This design was run with modified .lib files in place of the original ASAP7 PDK's. Gate delays, capacitances and power were changed (see the excerpt below), so these are not the results of the original ASAP7. The PDK's .lef, .gds and wire RC files are unchanged.

## config.mk

```make
export PLATFORM = asap7
export DESIGN_NAME = exp_delay_line
export DESIGN_NICKNAME = d
export VERILOG_FILES = /design/src/rtl/exp_delay_line.sv
export SDC_FILE = /design/constraint.sdc
export NUM_CORES = 1
export LEC_CHECK = 0
export BUFFER_PORTS_ARGS = -buffer_cell BUFx3_ASAP7_75t_R
export CAP_MARGIN = 20
export CELL_PAD_IN_SITES_DETAIL_PLACEMENT = 2
export CELL_PAD_IN_SITES_GLOBAL_PLACEMENT = 2
export CORE_UTILIZATION = 38
export CORNER = WC
export DETAILED_ROUTE_END_ITERATION = 7
export PLACE_DENSITY_LB_ADDON = 0.1
export SETUP_SLACK_MARGIN = 50.0
export SYNTH_ARGS = -nofsm -noshare
export SYNTH_HDL_FRONTEND = slang
export SYNTH_SLANG_ARGS = --single-unit
export WC_NLDM_LIB_FILES = /design/modified/asap7sc7p5t_AO_RVT_SS_nldm_211120.lib /design/modified/asap7sc7p5t_INVBUF_RVT_SS_nldm_220122.lib /design/modified/asap7sc7p5t_OA_RVT_SS_nldm_211120.lib /design/modified/asap7sc7p5t_SIMPLE_RVT_SS_nldm_211120.lib /design/modified/asap7sc7p5t_SEQ_RVT_SS_nldm_220123.lib
```

## constraint.sdc

```tcl
# times in ps, capacitances in fF
create_clock -name clk_i -period 203 [get_ports clk_i]
set_input_delay 20.3 -clock clk_i [delete_from_list [all_inputs] [get_ports clk_i]]
set_output_delay 20.3 -clock clk_i [all_outputs]
set_load 5 [all_outputs]
```

## src/rtl/exp_delay_line.sv

```systemverilog
// Fixed-depth shift register carrying a data word and its valid bit; busy_o flags any
// occupied slot so the checker knows when the pipeline has drained.
module exp_delay_line #(
  parameter int unsigned DEPTH = 4,
  parameter int unsigned W     = 8
) (
  input  logic         clk_i,
  input  logic         rst_i,
  input  logic         vld_i,
  input  logic [W-1:0] data_i,
  output logic         vld_o,
  output logic [W-1:0] data_o,
  output logic         busy_o
);

  logic [DEPTH-1:0] vld_q;
  logic [W-1:0]     data_q [DEPTH];

  always_ff @(posedge clk_i) begin
    if (rst_i) begin
      vld_q <= '0;
      for (int unsigned i = 0; i < DEPTH; i++) data_q[i] <= '0;
    end else begin
      vld_q[0]  <= vld_i;
      data_q[0] <= data_i;
      for (int unsigned i = 1; i < DEPTH; i++) begin
        vld_q[i]  <= vld_q[i-1];
        data_q[i] <= data_q[i-1];
      end
    end
  end

  assign vld_o  = vld_q[DEPTH-1];
  assign data_o = data_q[DEPTH-1];
  assign busy_o = |vld_q;

endmodule

```

## asap7_excerpts/config.mk

```make
# Excerpt of asap7/config.mk
# The design's config.mk overrides what is set with ?=.
export DONT_USE_CELLS          = *x1p*_ASAP7* *xp*_ASAP7*
export DONT_USE_CELLS          += SDF* ICG*
export IO_PLACER_H             ?= M4
export IO_PLACER_V             ?= M5
export PLACE_DENSITY ?= 0.60
export MIN_ROUTING_LAYER       ?= M2
export MIN_CLK_ROUTING_LAYER   ?= M4
export MAX_ROUTING_LAYER       ?= M7
```

## asap7_excerpts/tech.lef

```lef
# Excerpt of asap7/lef/asap7_tech_1x_201209.lef
LAYER M1
  TYPE ROUTING ;
  DIRECTION VERTICAL ;
  PITCH 0.036 ;
  WIDTH 0.018 ;
END M1
LAYER M2
  TYPE ROUTING ;
  DIRECTION HORIZONTAL ;
  WIDTH 0.018 ;
  PITCH 0.045 0.036 ;
END M2
LAYER M3
  TYPE ROUTING ;
  DIRECTION VERTICAL ;
  PITCH 0.036 ;
  WIDTH 0.018 ;
END M3
LAYER M4
  TYPE ROUTING ;
  DIRECTION HORIZONTAL ;
  PITCH 0.048 ;
  WIDTH 0.024 ;
END M4
LAYER M5
  TYPE ROUTING ;
  DIRECTION VERTICAL ;
  PITCH 0.048 ;
  WIDTH 0.024 ;
END M5
LAYER M6
  TYPE ROUTING ;
  DIRECTION HORIZONTAL ;
  PITCH 0.064 ;
  WIDTH 0.032 ;
END M6
LAYER M7
  TYPE ROUTING ;
  DIRECTION VERTICAL ;
  PITCH 0.064 ;
  WIDTH 0.032 ;
  TYPE ROUTING ;
  DIRECTION VERTICAL ;
END M7
# Excerpt of asap7/lef/asap7sc7p5t_28_R_1x_220121a.lef
SITE asap7sc7p5t
  CLASS CORE ;
  SIZE 0.054 BY 0.270 ;
END asap7sc7p5t
```

## asap7_excerpts/setRC.tcl

```tcl
# Excerpt of asap7/setRC.tcl
# Resistance in kohm and capacitance in fF, per um of wire. Final timing uses extracted values instead.
set_layer_rc -layer M2 -resistance 4.62311E-02 -capacitance 1.84542E-01
set_layer_rc -layer M3 -resistance 3.63251E-02 -capacitance 1.53955E-01
set_layer_rc -layer M4 -resistance 2.03083E-02 -capacitance 1.89434E-01
set_layer_rc -layer M5 -resistance 1.93005E-02 -capacitance 1.71593E-01
set_layer_rc -layer M6 -resistance 1.18619E-02 -capacitance 1.76146E-01
set_layer_rc -layer M7 -resistance 1.25311E-02 -capacitance 1.47030E-01
set_wire_rc -signal -resistance 3.23151E-02 -capacitance 1.73323E-01
set_wire_rc -clock -resistance 5.13971E-02 -capacitance 1.44549E-01
```

## asap7_excerpts/modified/cells.lib

```liberty
/* modified .lib: these are not the original PDK's values */
/* An excerpt, not the whole library; the values are the modified ones that the flow read. Cells:
   for some kinds of gate, the type with the most total area after synthesis of run 1. It also
   covers part of the worst setup path after synthesis of run 1. Delay tables are given for some
   arcs of that path, cut to the rows and columns near its slews and loads. The other tables are
   samples, cut to their first index points. Units and nominal conditions, the same in each file,
   are given once. Everything else is left out. */
/* /design/modified/asap7sc7p5t_INVBUF_RVT_SS_nldm_220122.lib (modified) */
library (asap7sc7p5t_INVBUF_RVT_SS_nldm_211120) {
  delay_model : table_lookup;
  capacitive_load_unit (1,ff);
  leakage_power_unit : "1pW";
  time_unit : "1ps";
  voltage_unit : "1V";
  input_threshold_pct_fall : 50;
  input_threshold_pct_rise : 50;
  nom_voltage : 0.63;
  output_threshold_pct_fall : 50;
  output_threshold_pct_rise : 50;
  slew_lower_threshold_pct_fall : 10;
  slew_lower_threshold_pct_rise : 10;
  slew_upper_threshold_pct_fall : 90;
  slew_upper_threshold_pct_rise : 90;
  lu_table_template (delay_template_7x7_x1) {
    variable_1 : input_net_transition;
    variable_2 : total_output_net_capacitance;
  }
  cell (BUFx12f_ASAP7_75t_R) {
    area : 0.26244;
    leakage_power () {
      value : 15049.5;
    }
    pin (Y) {
      direction : output;
      function : "A";
      timing () {
        related_pin : "A";
        timing_sense : positive_unate;
        timing_type : combinational;
        cell_rise (delay_template_7x7_x1) {
          index_1 ("5, 10, 20");
          index_2 ("5.76, 11.52, 23.04");
          values ( \
            "27.4027, 32.561, 41.6532", \
            "29.8954, 35.0551, 44.1419", \
            "34.6605, 39.7867, 48.9047" \
          );
        }
      }
    }
    pin (A) {
      direction : input;
      capacitance : 2.85028;
    }
  }
  cell (INVx1_ASAP7_75t_R) {
    area : 0.04374;
    leakage_power () {
      value : 784.945;
    }
    pin (Y) {
      direction : output;
      function : "!A";
      timing () {
        related_pin : "A";
        timing_sense : negative_unate;
        timing_type : combinational;
        cell_fall (delay_template_7x7_x1) {
          index_1 ("10, 20");
          index_2 ("2.88, 5.76");
          values ( \
            "20.5114, 34.4091", \
            "24.2587, 38.2193" \
          );
        }
      }
    }
    pin (A) {
      direction : input;
      capacitance : 0.578766;
    }
  }
}
/* /design/modified/asap7sc7p5t_SIMPLE_RVT_SS_nldm_211120.lib (modified) */
library (asap7sc7p5t_SIMPLE_RVT_SS_nldm_211120) {
  lu_table_template (delay_template_7x7_x1) {
    variable_1 : input_net_transition;
    variable_2 : total_output_net_capacitance;
  }
  power_lut_template (power_template_7x7_x1) {
    variable_1 : input_transition_time;
    variable_2 : total_output_net_capacitance;
  }
  cell (AND2x2_ASAP7_75t_R) {
    area : 0.08748;
    leakage_power () {
      value : 3929.72;
    }
    pin (Y) {
      direction : output;
      function : "(A * B)";
      internal_power () {
        related_pin : "B";
        rise_power (power_template_7x7_x1) {
          index_1 ("5, 10");
          index_2 ("1.44, 2.88");
          values ( \
            "0.172172, 0.179674", \
            "0.170066, 0.177071" \
          );
        }
      }
    }
    pin (A) {
      direction : input;
      capacitance : 0.492246;
    }
    pin (B) {
      direction : input;
      capacitance : 0.539427;
    }
  }
  cell (AND4x1_ASAP7_75t_R) {
    area : 0.10206;
    pin (Y) {
      direction : output;
      function : "(A * B * C * D)";
      timing () {
        related_pin : "D";
        timing_sense : positive_unate;
        timing_type : combinational;
        cell_rise (delay_template_7x7_x1) {
          index_1 ("40, 80");
          index_2 ("0.72, 1.44, 2.88");
          values ( \
            "43.816, 49.522, 59.1587", \
            "48.5662, 54.4674, 64.2819" \
          );
        }
      }
    }
    pin (A) {
      direction : input;
      capacitance : 0.608367;
    }
    pin (B) {
      direction : input;
      capacitance : 0.562035;
    }
    pin (C) {
      direction : input;
      capacitance : 0.55804;
    }
    pin (D) {
      direction : input;
      capacitance : 0.579129;
    }
  }
  cell (NOR2x2_ASAP7_75t_R) {
    area : 0.1458;
    leakage_power () {
      value : 4490.4;
    }
    pin (Y) {
      direction : output;
      function : "(!A * !B)";
      timing () {
        related_pin : "A";
        timing_sense : negative_unate;
        timing_type : combinational;
        cell_rise (delay_template_7x7_x1) {
          index_1 ("5, 10, 20");
          index_2 ("1.44, 2.88, 5.76");
          values ( \
            "22.5144, 30.1312, 45.1702", \
            "25.1317, 32.8015, 47.8967", \
            "29.6523, 37.3715, 52.524" \
          );
        }
      }
      internal_power () {
        related_pin : "B";
        rise_power (power_template_7x7_x1) {
          index_1 ("5, 10, 20");
          index_2 ("1.44, 2.88, 5.76");
          values ( \
            "0.336668, 0.341323, 0.344505", \
            "0.330798, 0.337299, 0.342438", \
            "0.320305, 0.326723, 0.332123" \
          );
        }
      }
    }
    pin (A) {
      direction : input;
      capacitance : 1.93684;
    }
    pin (B) {
      direction : input;
      capacitance : 2.06213;
    }
  }
}
/* /design/modified/asap7sc7p5t_SEQ_RVT_SS_nldm_220123.lib (modified) */
library (asap7sc7p5t_SEQ_RVT_SS_nldm_220123) {
  lu_table_template (delay_template_7x7) {
    variable_1 : input_net_transition;
    variable_2 : total_output_net_capacitance;
  }
  power_lut_template (passive_power_template_7x1) {
    variable_1 : input_transition_time;
  }
  cell (DFFHQNx1_ASAP7_75t_R) {
    area : 0.2916;
    leakage_power () {
      value : 6170.55;
    }
    pin (QN) {
      direction : output;
      function : "IQN";
      timing () {
        related_pin : "CLK";
        timing_sense : non_unate;
        timing_type : rising_edge;
        cell_rise (delay_template_7x7) {
          index_1 ("5, 10");
          index_2 ("0.72, 1.44, 2.88");
          values ( \
            "64.071, 71.1773, 82.8135", \
            "65.7515, 72.8529, 84.4947" \
          );
        }
      }
    }
    pin (CLK) {
      direction : input;
      capacitance : 0.437705;
      internal_power () {
        when : "(!D * !QN)";
        fall_power (passive_power_template_7x1) {
          index_1 ("5, 10, 20");
          values ( \
            "0.419711, 0.417755, 0.413945" \
          );
        }
      }
    }
    pin (D) {
      direction : input;
      capacitance : 0.514231;
    }
    ff (IQN,IQNN) {
      clocked_on : "CLK";
      next_state : "!D";
    }
  }
}
```

# results with the modified .lib
# [Cells and area after synthesis of run 1, for the excerpt's cell types]
[synth_cell_usage] cell="DFFHQNx1" n=36 area_um2=10.498
[synth_cell_usage] cell="NOR2x2" n=20 area_um2=2.916
[synth_cell_usage] cell="AND2x2" n=9 area_um2=0.787
[synth_cell_usage] cell="BUFx12f" n=3 area_um2=0.787
[synth_cell_usage] cell="INVx1" n=11 area_um2=0.481
[synth_cell_usage] cell="AND4x1" n=1 area_um2=0.102
[synth_cell_usage] cell="other types (2)" n=15 area_um2=1.196
[synth_cell_usage] cell="total" n=95 area_um2=16.767

# [Cell delays on the worst setup path before layout of run 1]
# Ideal clock, no wire load.
[synth_launch] path_type="register -> output" launch_clock_arrival_ps=0.0
[synth_arcs] cell="DFFHQNx1" pins="CLK to QN" edges="rise to rise" input_transition_ps=0.0 fanout=2 load_fF=2.46 arc_delay_ps=77.7 out_arrival_ps=77.7
[synth_arcs] cell="AND4x1" pins="D to Y" edges="rise to rise" input_transition_ps=49.4 fanout=1 load_fF=0.58 arc_delay_ps=43.8 out_arrival_ps=121.5
[synth_arcs] cell="INVx1" pins="A to Y" edges="rise to fall" input_transition_ps=18.8 fanout=1 load_fF=5.00 arc_delay_ps=34.1 out_arrival_ps=155.6
[synth_path_end] arrival_time_ps=155.6 required_time_ps=182.7 path_slack_ps=27.1

# results with the modified .lib
==> results.json, run 1 <==
{
  "failed_checks": "setup timing",
  "hold_violations": 0,
  "yosys.area_share.simple_pct": 26.3,
  "cp-end-kind": "output port",
  "slew_headroom_pct": 76.8,
  "setup_viol": 12,
  "grt_max_degree": 11,
  "seqPwrFrac_pct": 62.2,
  "dpl-instance-area_sq_um": 19.3,
  "synth_area_leader_cell": "DFFHQNx1",
  "syn_nets": 106,
  "first_pass_iters": 2,
  "io_pins": 21,
  "post_synth_instance_area_sq_um": 16.8,
  "syn_to_final_growth_pct": 32.2,
  "netSwitchingFraction_pct": 26.0,
  "die_w_um": 8.64,
  "fin_crit_ps": 323,
  "cts_buffers": 5,
  "min_path_cells": 4,
  "timing.final.crit_share_pct": 159,
  "grt_util_all_layers_pct": 4.29,
  "drv_slew": 0,
  "final_nets": 159,
  "synth_xor_area_share_pct": 0,
  "io_buffer_count": 20,
  "yosysSeqAreaShare_pct": 62.6,
  "yosysWarningCount": 1,
  "drv_cap": 0,
  "synthDistinctLibCells": 8,
  "tightest_slew_ps": 74.2,
  "routed_via_density": 4.05,
  "status": "complete, but fails checks",
  "fp.dieH_um": 8.64,
  "p_total_w": 0.000259,
  "finalInstanceArea_sq_um": 22.2,
  "r2r_cells": 3,
  "peakVddDrop_v": 0.00230,
  "p_int_w": 0.000191,
  "rows": 24,
  "die_area_sq_um": 74.7,
  "drc": 0,
  "dp.cells": 159,
  "switchingPower_w": 0.0000675,
  "final_cell_count_no_fill": 197,
  "antenna_left": 0,
  "final_cell_mix": "DFFHQNx1, BUFx2, BUFx3",
  "hold_path_class": "in -> reg",
  "clkTransAtPathRegs_ps": 63,
  "start_kind": "register",
  "clk_latency_ps": 107,
  "synth_adder_area_share_pct": 0,
  "via_count": 798,
  "grt_pass1_wl_um": 389,
  "cts-root-buf": "BUFx2",
  "clock_skew_ps": 10.8,
  "wl_um": 225,
  "grt_pass1_vias": 941,
  "htreeDepth": 2,
  "grt.overflow.total": 0,
  "fmax_mhz": 3100,
  "final_common_cell": "DFFHQNx1",
  "timing.final.ws_setup_ps": -120,
  "drt_iter0_markers": 7,
  "worstPathArrival_ps": 303,
  "synth.ff_latch_count": 36,
  "dp_slack_ps": -6.66,
  "crit_path_max_fanout": 2,
  "crit_required_ps": 183,
  "cts_tree": "done",
  "crit_type": "reg -> out",
  "synth_cells": 95,
  "num_antenna_cells": 0,
  "avgRoutedWirePerCell_um": 1.14,
  "clockPowerShare_pct": 26.8,
  "fillers": 267,
  "ys_top_cells_by_area": "DFFHQNx1, NOR2x2, AND2x2",
  "dp.final_hpwl_um": 133,
  "rsz0062_at_grt": "true",
  "powerDensity_nw_per_um2": 11700,
  "synth_compound_area_share_pct": 0,
  "hold_slack_ps": 36.0,
  "start_util_pct": 39.3,
  "pwr-share-comb_pct": 11.1,
  "drive_gt1_share_pct": 63.1,
  "avgSynthCellArea_sq_um": 0.176,
  "synth_comb_area_leader": "simple AND/OR/NAND/NOR gates",
  "core_area_sq_um": 42.7,
  "synth_top_area_share_pct": 62.6,
  "cts.sinks": 36,
  "cts_buffer_depth": 2,
  "p_leak_nw": 450,
  "place.gp.congestion": 0.475
}
timing repair:
action | in CTS | in global routing
endpoints found under the setup margin | 13 | 15
hold buffers | 28 | 0
pin swaps | 1 | 1
resized for setup | 4 | 1
endpoints found under the hold margin | 10 | 0
setup buffers | 2 | 3
per-layer routing:
metal,vias to the layer above,routed length [um],track usage (%)
M1,370,-,-
M2,391,80,7.51
M3,28,119,8.64
M4,9,20,3.21
M5,0,6,1.65
M6,0,0,0
M7,-,0,0
power by group through the flow:
stage,sequential [W],combinational (W),clock (W)
floorplan,0.000167,0.0000174,0
global placement,0.000167,0.0000213,0
detailed placement,0.000167,0.0000216,0
CTS,0.000161,0.0000282,0.0000711
global route,0.000162,0.0000303,0.0000767
finish,0.000161,0.0000287,0.0000695
worst max-delay path, cell delays in order (launching register included):
cell      delay [ps]
DFFHQNx1          92
AND4x1            49
INVx2             15
BUFx6f            39
synthesized netlist by cell type:
master and count:
AND4x1 1, INVx1 11, BUFx2 8, NOR2x1 7
NOR2x2 20, AND2x2 9, DFFHQNx1 36, BUFx12f 3
registers in the layout, indices dropped and copies added, names as in the netlist:
signal	cells
vld_q	4
data_q	32
layout make-up:
class                   instances  area (sq um)  share of cell area, %
clock buffers                   6         0.452                   2.04
clock inverters                 2        0.0875                  0.395
inverters                      11         0.510                   2.30
multi-input cells              37          4.42                   19.9
flip-flops and latches         36          10.5                   47.4
well taps                      48          1.40                   6.32
repair buffers                 57          4.80                   21.6
per-stage QoR:
stage / TNS (ps) / util, %
after global placement: -41.9 / 45.3
final: -798 / 51.9
after global routing: -978 / 51.9
after detailed placement: -68.8 / 45.3
after CTS: -789 / 51.5
after floorplan: 0 / -
cell families (layout without fill, tap and decap cells):
family / count (synthesis) / count (layout)
simple gates: 37 / 37
flops: 36 / 36
buf+inv: 22 / 76
path summary, 6_finish.rpt:
path                     start       endpoint  slack (ps)
setup / recovery      vld_q[0]         busy_o        -120
hold reg to reg   data_q[0][3]  data_q[0][11]          70
setup reg to reg      vld_q[2]       vld_q[3]         -33
hold / removal           rst_i       vld_q[1]          36
Note: power is estimated with default switching activity, not from simulation.
==> run 2, diff against run 1 <==
Settings changed: CORE_ASPECT_RATIO set to 1.1.
# results with the modified .lib
==> results.json, run 2 (synthesis results as in run 1) <==
{
  "status": "complete, but fails checks",
  "failed_checks": "setup timing",
  "timing.rr.start": "vld_q[0]",
  "cts.sinks": 36,
  "num_antenna_cells": 0,
  "r2r_setup_slack_ps": -13,
  "finalInstanceArea_sq_um": 22.0,
  "powerDensity_nw_per_um2": 11400,
  "syn_to_final_growth_pct": 31.4,
  "p_int_w": 0.000186,
  "clkTransAtPathRegs_ps": 56,
  "clock_skew_ps": 8.67,
  "avgRoutedWirePerCell_um": 1.25,
  "routed_via_density": 4.21,
  "io_buffer_count": 20,
  "first_pass_iters": 2,
  "hold_violations": 0,
  "holdPathEnd": "data_q[0][8]",
  "largest_reg_flops": 32,
  "wl_m3_um": 116,
  "use_m4_pct": 4.36,
  "final_common_cell": "BUFx2",
  "timing.final.ws_setup_ps": -112,
  "m2_length_um": 93,
  "final_cell_mix": "BUFx2, DFFHQNx1, BUFx3",
  "seqPwrFrac_pct": 64.2,
  "clk_latency_ps": 107,
  "rows": 25,
  "grt_pass1_wl_um": 408,
  "min_from": "rst_i",
  "rsz0062_at_grt": "true",
  "grt_util_all_layers_pct": 4.88,
  "htreeDepth": 2,
  "core_area_sq_um": 42.3,
  "use_m2_pct": 8.45,
  "cts_tree": "done",
  "dp.final_hpwl_um": 130,
  "cp-end-kind": "output port",
  "die_w_um": 8.33,
  "dp_slack_ps": -15.0,
  "drt_iter0_markers": 18,
  "slew_headroom_pct": 78.1,
  "cts_buffers": 5,
  "clockPowerShare_pct": 24.2,
  "worstPathArrival_ps": 295,
  "place.gp.congestion": 0.484,
  "antenna_left": 0,
  "drc": 0,
  "final_nets": 160,
  "top_register": "data_q",
  "setup_viol": 11,
  "wl_um": 247,
  "cts-root-buf": "BUFx2",
  "drv_slew": 0,
  "switchingPower_w": 0.0000645,
  "crit_path_max_fanout": 2,
  "final_core_util_pct": 52.1,
  "rr_endpoint": "vld_q[1]",
  "via_count": 830,
  "die_area_sq_um": 74.7,
  "grt.overflow.total": 0,
  "dpl-instance-area_sq_um": 19.2,
  "grt-busiest-layer": "M3",
  "hold_path_class": "in -> reg",
  "start_kind": "register",
  "timing.final.crit_share_pct": 155,
  "io_pins": 21,
  "min_path_cells": 4,
  "use_m3_pct": 9.11,
  "netSwitchingFraction_pct": 25.7,
  "p_leak_nw": 444,
  "fmax_mhz": 3170,
  "drive_gt1_share_pct": 63.9,
  "pwr-share-comb_pct": 11.6,
  "r2r_cells": 3,
  "tightest_slew_ps": 70.2,
  "peakVddDrop_v": 0.00177,
  "biggestRegsByFlops": "data_q x32, vld_q x4",
  "crit_required_ps": 183,
  "drv_cap": 0,
  "grt_max_degree": 10,
  "start_util_pct": 39.7,
  "fin_crit_ps": 315,
  "cts_buffer_depth": 2,
  "fillers": 278,
  "route.m4.wl_um": 31,
  "fp.dieH_um": 8.97,
  "grt_pass1_vias": 880,
  "crit_type": "reg -> out",
  "fin_setup_tns_ps": -744
}
-- run 2: worst max-delay path by stage --
stage | startpoint | end | depth (start not counted)
after detailed placement | rst_i | data_q[0][31] | 3
after floorplan | vld_q[0] | busy_o | 2
after CTS | vld_q[0] | busy_o | 3
final | vld_q[1] | busy_o | 3
after global placement | rst_i | data_q[0][31] | 3
after global routing | vld_q[2] | busy_o | 3
-- run 2: critical path, stage by stage, from the launching register on --
cell and delay (ps):
DFFHQNx1 87, AND4x1 48, INVx2 15, BUFx6f 39
-- run 2: power by group through the flow --
stage	clock network [W]	logic [W]	registers (W)
after floorplan	0	0.0000174	0.000167
after global placement	0	0.0000209	0.000167
after detailed placement	0	0.0000212	0.000168
after CTS	0.0000629	0.0000280	0.000161
after global routing	0.0000682	0.0000306	0.000161
final	0.0000609	0.0000291	0.000161
-- run 2: what timing repair did --
action	CTS	global route
pin swaps	1	1
endpoints found under the setup margin	11	13
setup buffers	2	1
hold buffers	28	1
hold endpoints to repair	11	1
cloned	0	0
resized for setup	2	2
-- run 2: metrics by stage --
stage	total power, W	instances	hold slack, ps
6_report	0.000251	197	35.0
5_1_grt	0.000260	197	29.8
4_1_cts	0.000252	195	2.42
3_5_place_dp	0.000189	160	58.7
3_3_place_gp	0.000188	160	58.5
2_1_floorplan	0.000185	95	27.8
-- run 2: area by class of cell --
class	count	area (sq um)	area share (%)
clock buffer	5	0.365	1.65
inverter	11	0.510	2.32
sequential	36	10.5	47.7
multi-input combinational	37	4.42	20.1
timing repair buffer	58	4.78	21.7
tap	50	1.46	6.62
-- run 2: per-layer routing --
| layer | vias to the layer above | share of wire [%] |
|---|---|---|
| M1 | 369 | - |
| M2 | 420 | 38 |
| M3 | 33 | 47 |
| M4 | 8 | 13 |
| M5 | 0 | 2.4 |
| M6 | 0 | 0 |
| M7 | - | 0 |
==> run 3, diff against run 2 <==
Settings changed: ABC_AREA set to 1, CELL_PAD_IN_SITES_DETAIL_PLACEMENT 2 to 0, CELL_PAD_IN_SITES_GLOBAL_PLACEMENT 2 to 1, CORE_UTILIZATION 38 to 44.
# results with the modified .lib
==> results.json, run 3 <==
{
  "worstPathArrival_ps": 301,
  "grt_util_all_layers_pct": 3.69,
  "core_area_sq_um": 36.2,
  "fmax_mhz": 3110,
  "avgSynthCellArea_sq_um": 0.176,
  "synth_area_leader_cell": "DFFHQNx1",
  "ys_top_cells_by_count": "DFFHQNx1, NOR2x2, AND2x2",
  "final_nets": 158,
  "cp-end-kind": "output port",
  "cts_setup_buffers": 0,
  "status": "complete, but fails checks",
  "p_leak_nw": 451,
  "path_cells": "AND2x2 > NAND2x2 > BUFx6f",
  "syn_to_final_growth_pct": 31.2,
  "io_pins": 21,
  "start_util_pct": 46.6,
  "yosysSeqAreaShare_pct": 62.2,
  "crit_path_top_delay_cell": "DFFHQNx1",
  "grt.overflow.total": 0,
  "synth_comb_area_leader": "simple AND/OR/NAND/NOR gates",
  "min_from": "rst_i",
  "rows": 23,
  "dp_slack_ps": -8.85,
  "grt_max_degree": 11,
  "drv_cap": 0,
  "tightest_slew_ps": 60.6,
  "yosys.area_share.simple_pct": 27.1,
  "crit_required_ps": 183,
  "drv_slew": 0,
  "failed_checks": "setup timing",
  "setup_viol": 10,
  "first_pass_iters": 2,
  "hold_path_class": "in -> reg",
  "cp_slowest_stage_delay_ps": 86,
  "cts.sinks": 36,
  "synthDistinctLibCells": 8,
  "htreeDepth": 2,
  "synth_compound_area_share_pct": 0,
  "fin_setup_tns_ps": -725,
  "io_buffer_count": 20,
  "die_area_sq_um": 67.2,
  "final_common_cell": "DFFHQNx1",
  "slew_headroom_pct": 81.1,
  "synth_xor_area_share_pct": 0,
  "yosysWarningCount": 1,
  "largest_reg_flops": 32,
  "peakVddDrop_v": 0.00695,
  "synth.ff_latch_count": 36,
  "yosysMostFrequentCell": "DFFHQNx1",
  "final_cell_mix": "DFFHQNx1, BUFx2, NOR2x2, BUFx3, AND2x2",
  "place.gp.congestion": 0.490,
  "ys_top_cells_by_area": "DFFHQNx1, NOR2x2, AND2x2",
  "num_antenna_cells": 0,
  "top_register": "data_q",
  "cts_buffers": 5,
  "hold_violations": 0,
  "fp.dieH_um": 8.50,
  "synthFlopType": "DFFHQNx1",
  "start_kind": "register",
  "cts_tree": "done",
  "drc": 0,
  "powerDensity_nw_per_um2": 11700,
  "clkTransAtPathRegs_ps": 61,
  "timing.final.ws_setup_ps": -118,
  "avgRoutedWirePerCell_um": 0.788,
  "routed_via_density": 4.02,
  "async_flop_share_pct": 0,
  "clock_skew_ps": 9.55,
  "syn_nets": 107,
  "synth_adder_area_share_pct": 0,
  "grt_pass1_wl_um": 295,
  "drive_gt1_share_pct": 63.9,
  "rsz0062_at_grt": "true",
  "antenna_left": 0,
  "crit_type": "reg -> out",
  "post_synth_instance_area_sq_um": 16.9,
  "cts-root-buf": "BUFx2",
  "biggestRegsByFlops": "data_q x32, vld_q x4",
  "synth_top_area_share_pct": 62.2,
  "grt_pass1_vias": 840,
  "timing.final.crit_share_pct": 158,
  "synth_cells": 96,
  "fin_crit_ps": 321,
  "wl_um": 152,
  "drt_iter0_markers": 9,
  "dp.final_hpwl_um": 113,
  "cts_buffer_depth": 2,
  "timing.rr.start": "vld_q[0]",
  "hold_slack_ps": 10.6,
  "critical_path.startpoint": "vld_q[2]",
  "crit_path_max_fanout": 2,
  "via_count": 776,
  "die_w_um": 7.91,
  "clk_latency_ps": 105
}
run 3: cell count changes after synthesis, sizes merged:
| cell | delta |
|---|---|
| AND4 | -1 |
| INV | -1 |
| AND2 | +2 |
| NAND2 | +1 |
run 3: where the power goes:
group	total, W	internal, W	leakage [nW]	switching (W)
clock network	0.0000687	0.0000204	9.17	0.0000483
logic	0.0000287	0.0000147	253	0.0000138
registers	0.000161	0.000157	190	0.00000362
run 3: worst max-delay path, delay by kind of cell (launching register included):
family	cells	cell delay, ps
DFF	1	86
buffers and inverters	1	43
and+or+nand+nor	2	65
run 3: final timing paths:
kind | endpoint | slack [ps] | cells after the start
setup / recovery | busy_o | -118 | 3
hold / removal | data_q[0][15] | 11 | 3
setup reg to reg | vld_q[1] | 23 | 2
hold reg to reg | data_q[0][10] | 70 | 1
run 3: through the flow:
step	cell area [sq um]	std cells	total power (W)	utilization (%)
detailed placement	19.5	158	0.000190	53.8
finish	22.1	193	0.000258	61.2
CTS	22.1	193	0.000260	61.1
floorplan	17.0	96	0.000185	-
global placement	19.5	158	0.000189	53.8
global route	22.1	193	0.000267	61.2
run 3: cells by family (layout without fill, tap and decap cells):
family                 after synthesis  after routing
and+or+nand+nor                     39             39
DFF                                 36             36
buffers and inverters               21             72
run 3: repair_timing:
item / 4_1_cts / 5_1_grt
hold buffers: 28 / 0
gates resized for setup: 2 / 1
endpoints found under the hold margin: 11 / 0
pin swaps: 2 / 0
setup endpoints to repair: 13 / 13
run 3: final cells by class:
cell class / count / area, sq um
Fill cell: 163 / 14.1
Sequential cell: 36 / 10.5
Timing Repair Buffer: 55 / 4.69
Multi-Input combinational cell: 39 / 4.64
Tap cell: 46 / 1.34
Clock buffer: 6 / 0.481
Inverter: 10 / 0.452
Clock inverter: 1 / 0.0437
run 3: layer usage:
layer  global-route usage [%]  vias to the layer above  wire length (um)
M2                       5.31                      369                47
M7                          0                        -                 0
M4                       4.04                       10                27
M1                          -                      367                 -
M6                          0                        0                 0
M3                       7.08                       30                71
M5                       1.98                        0                 4
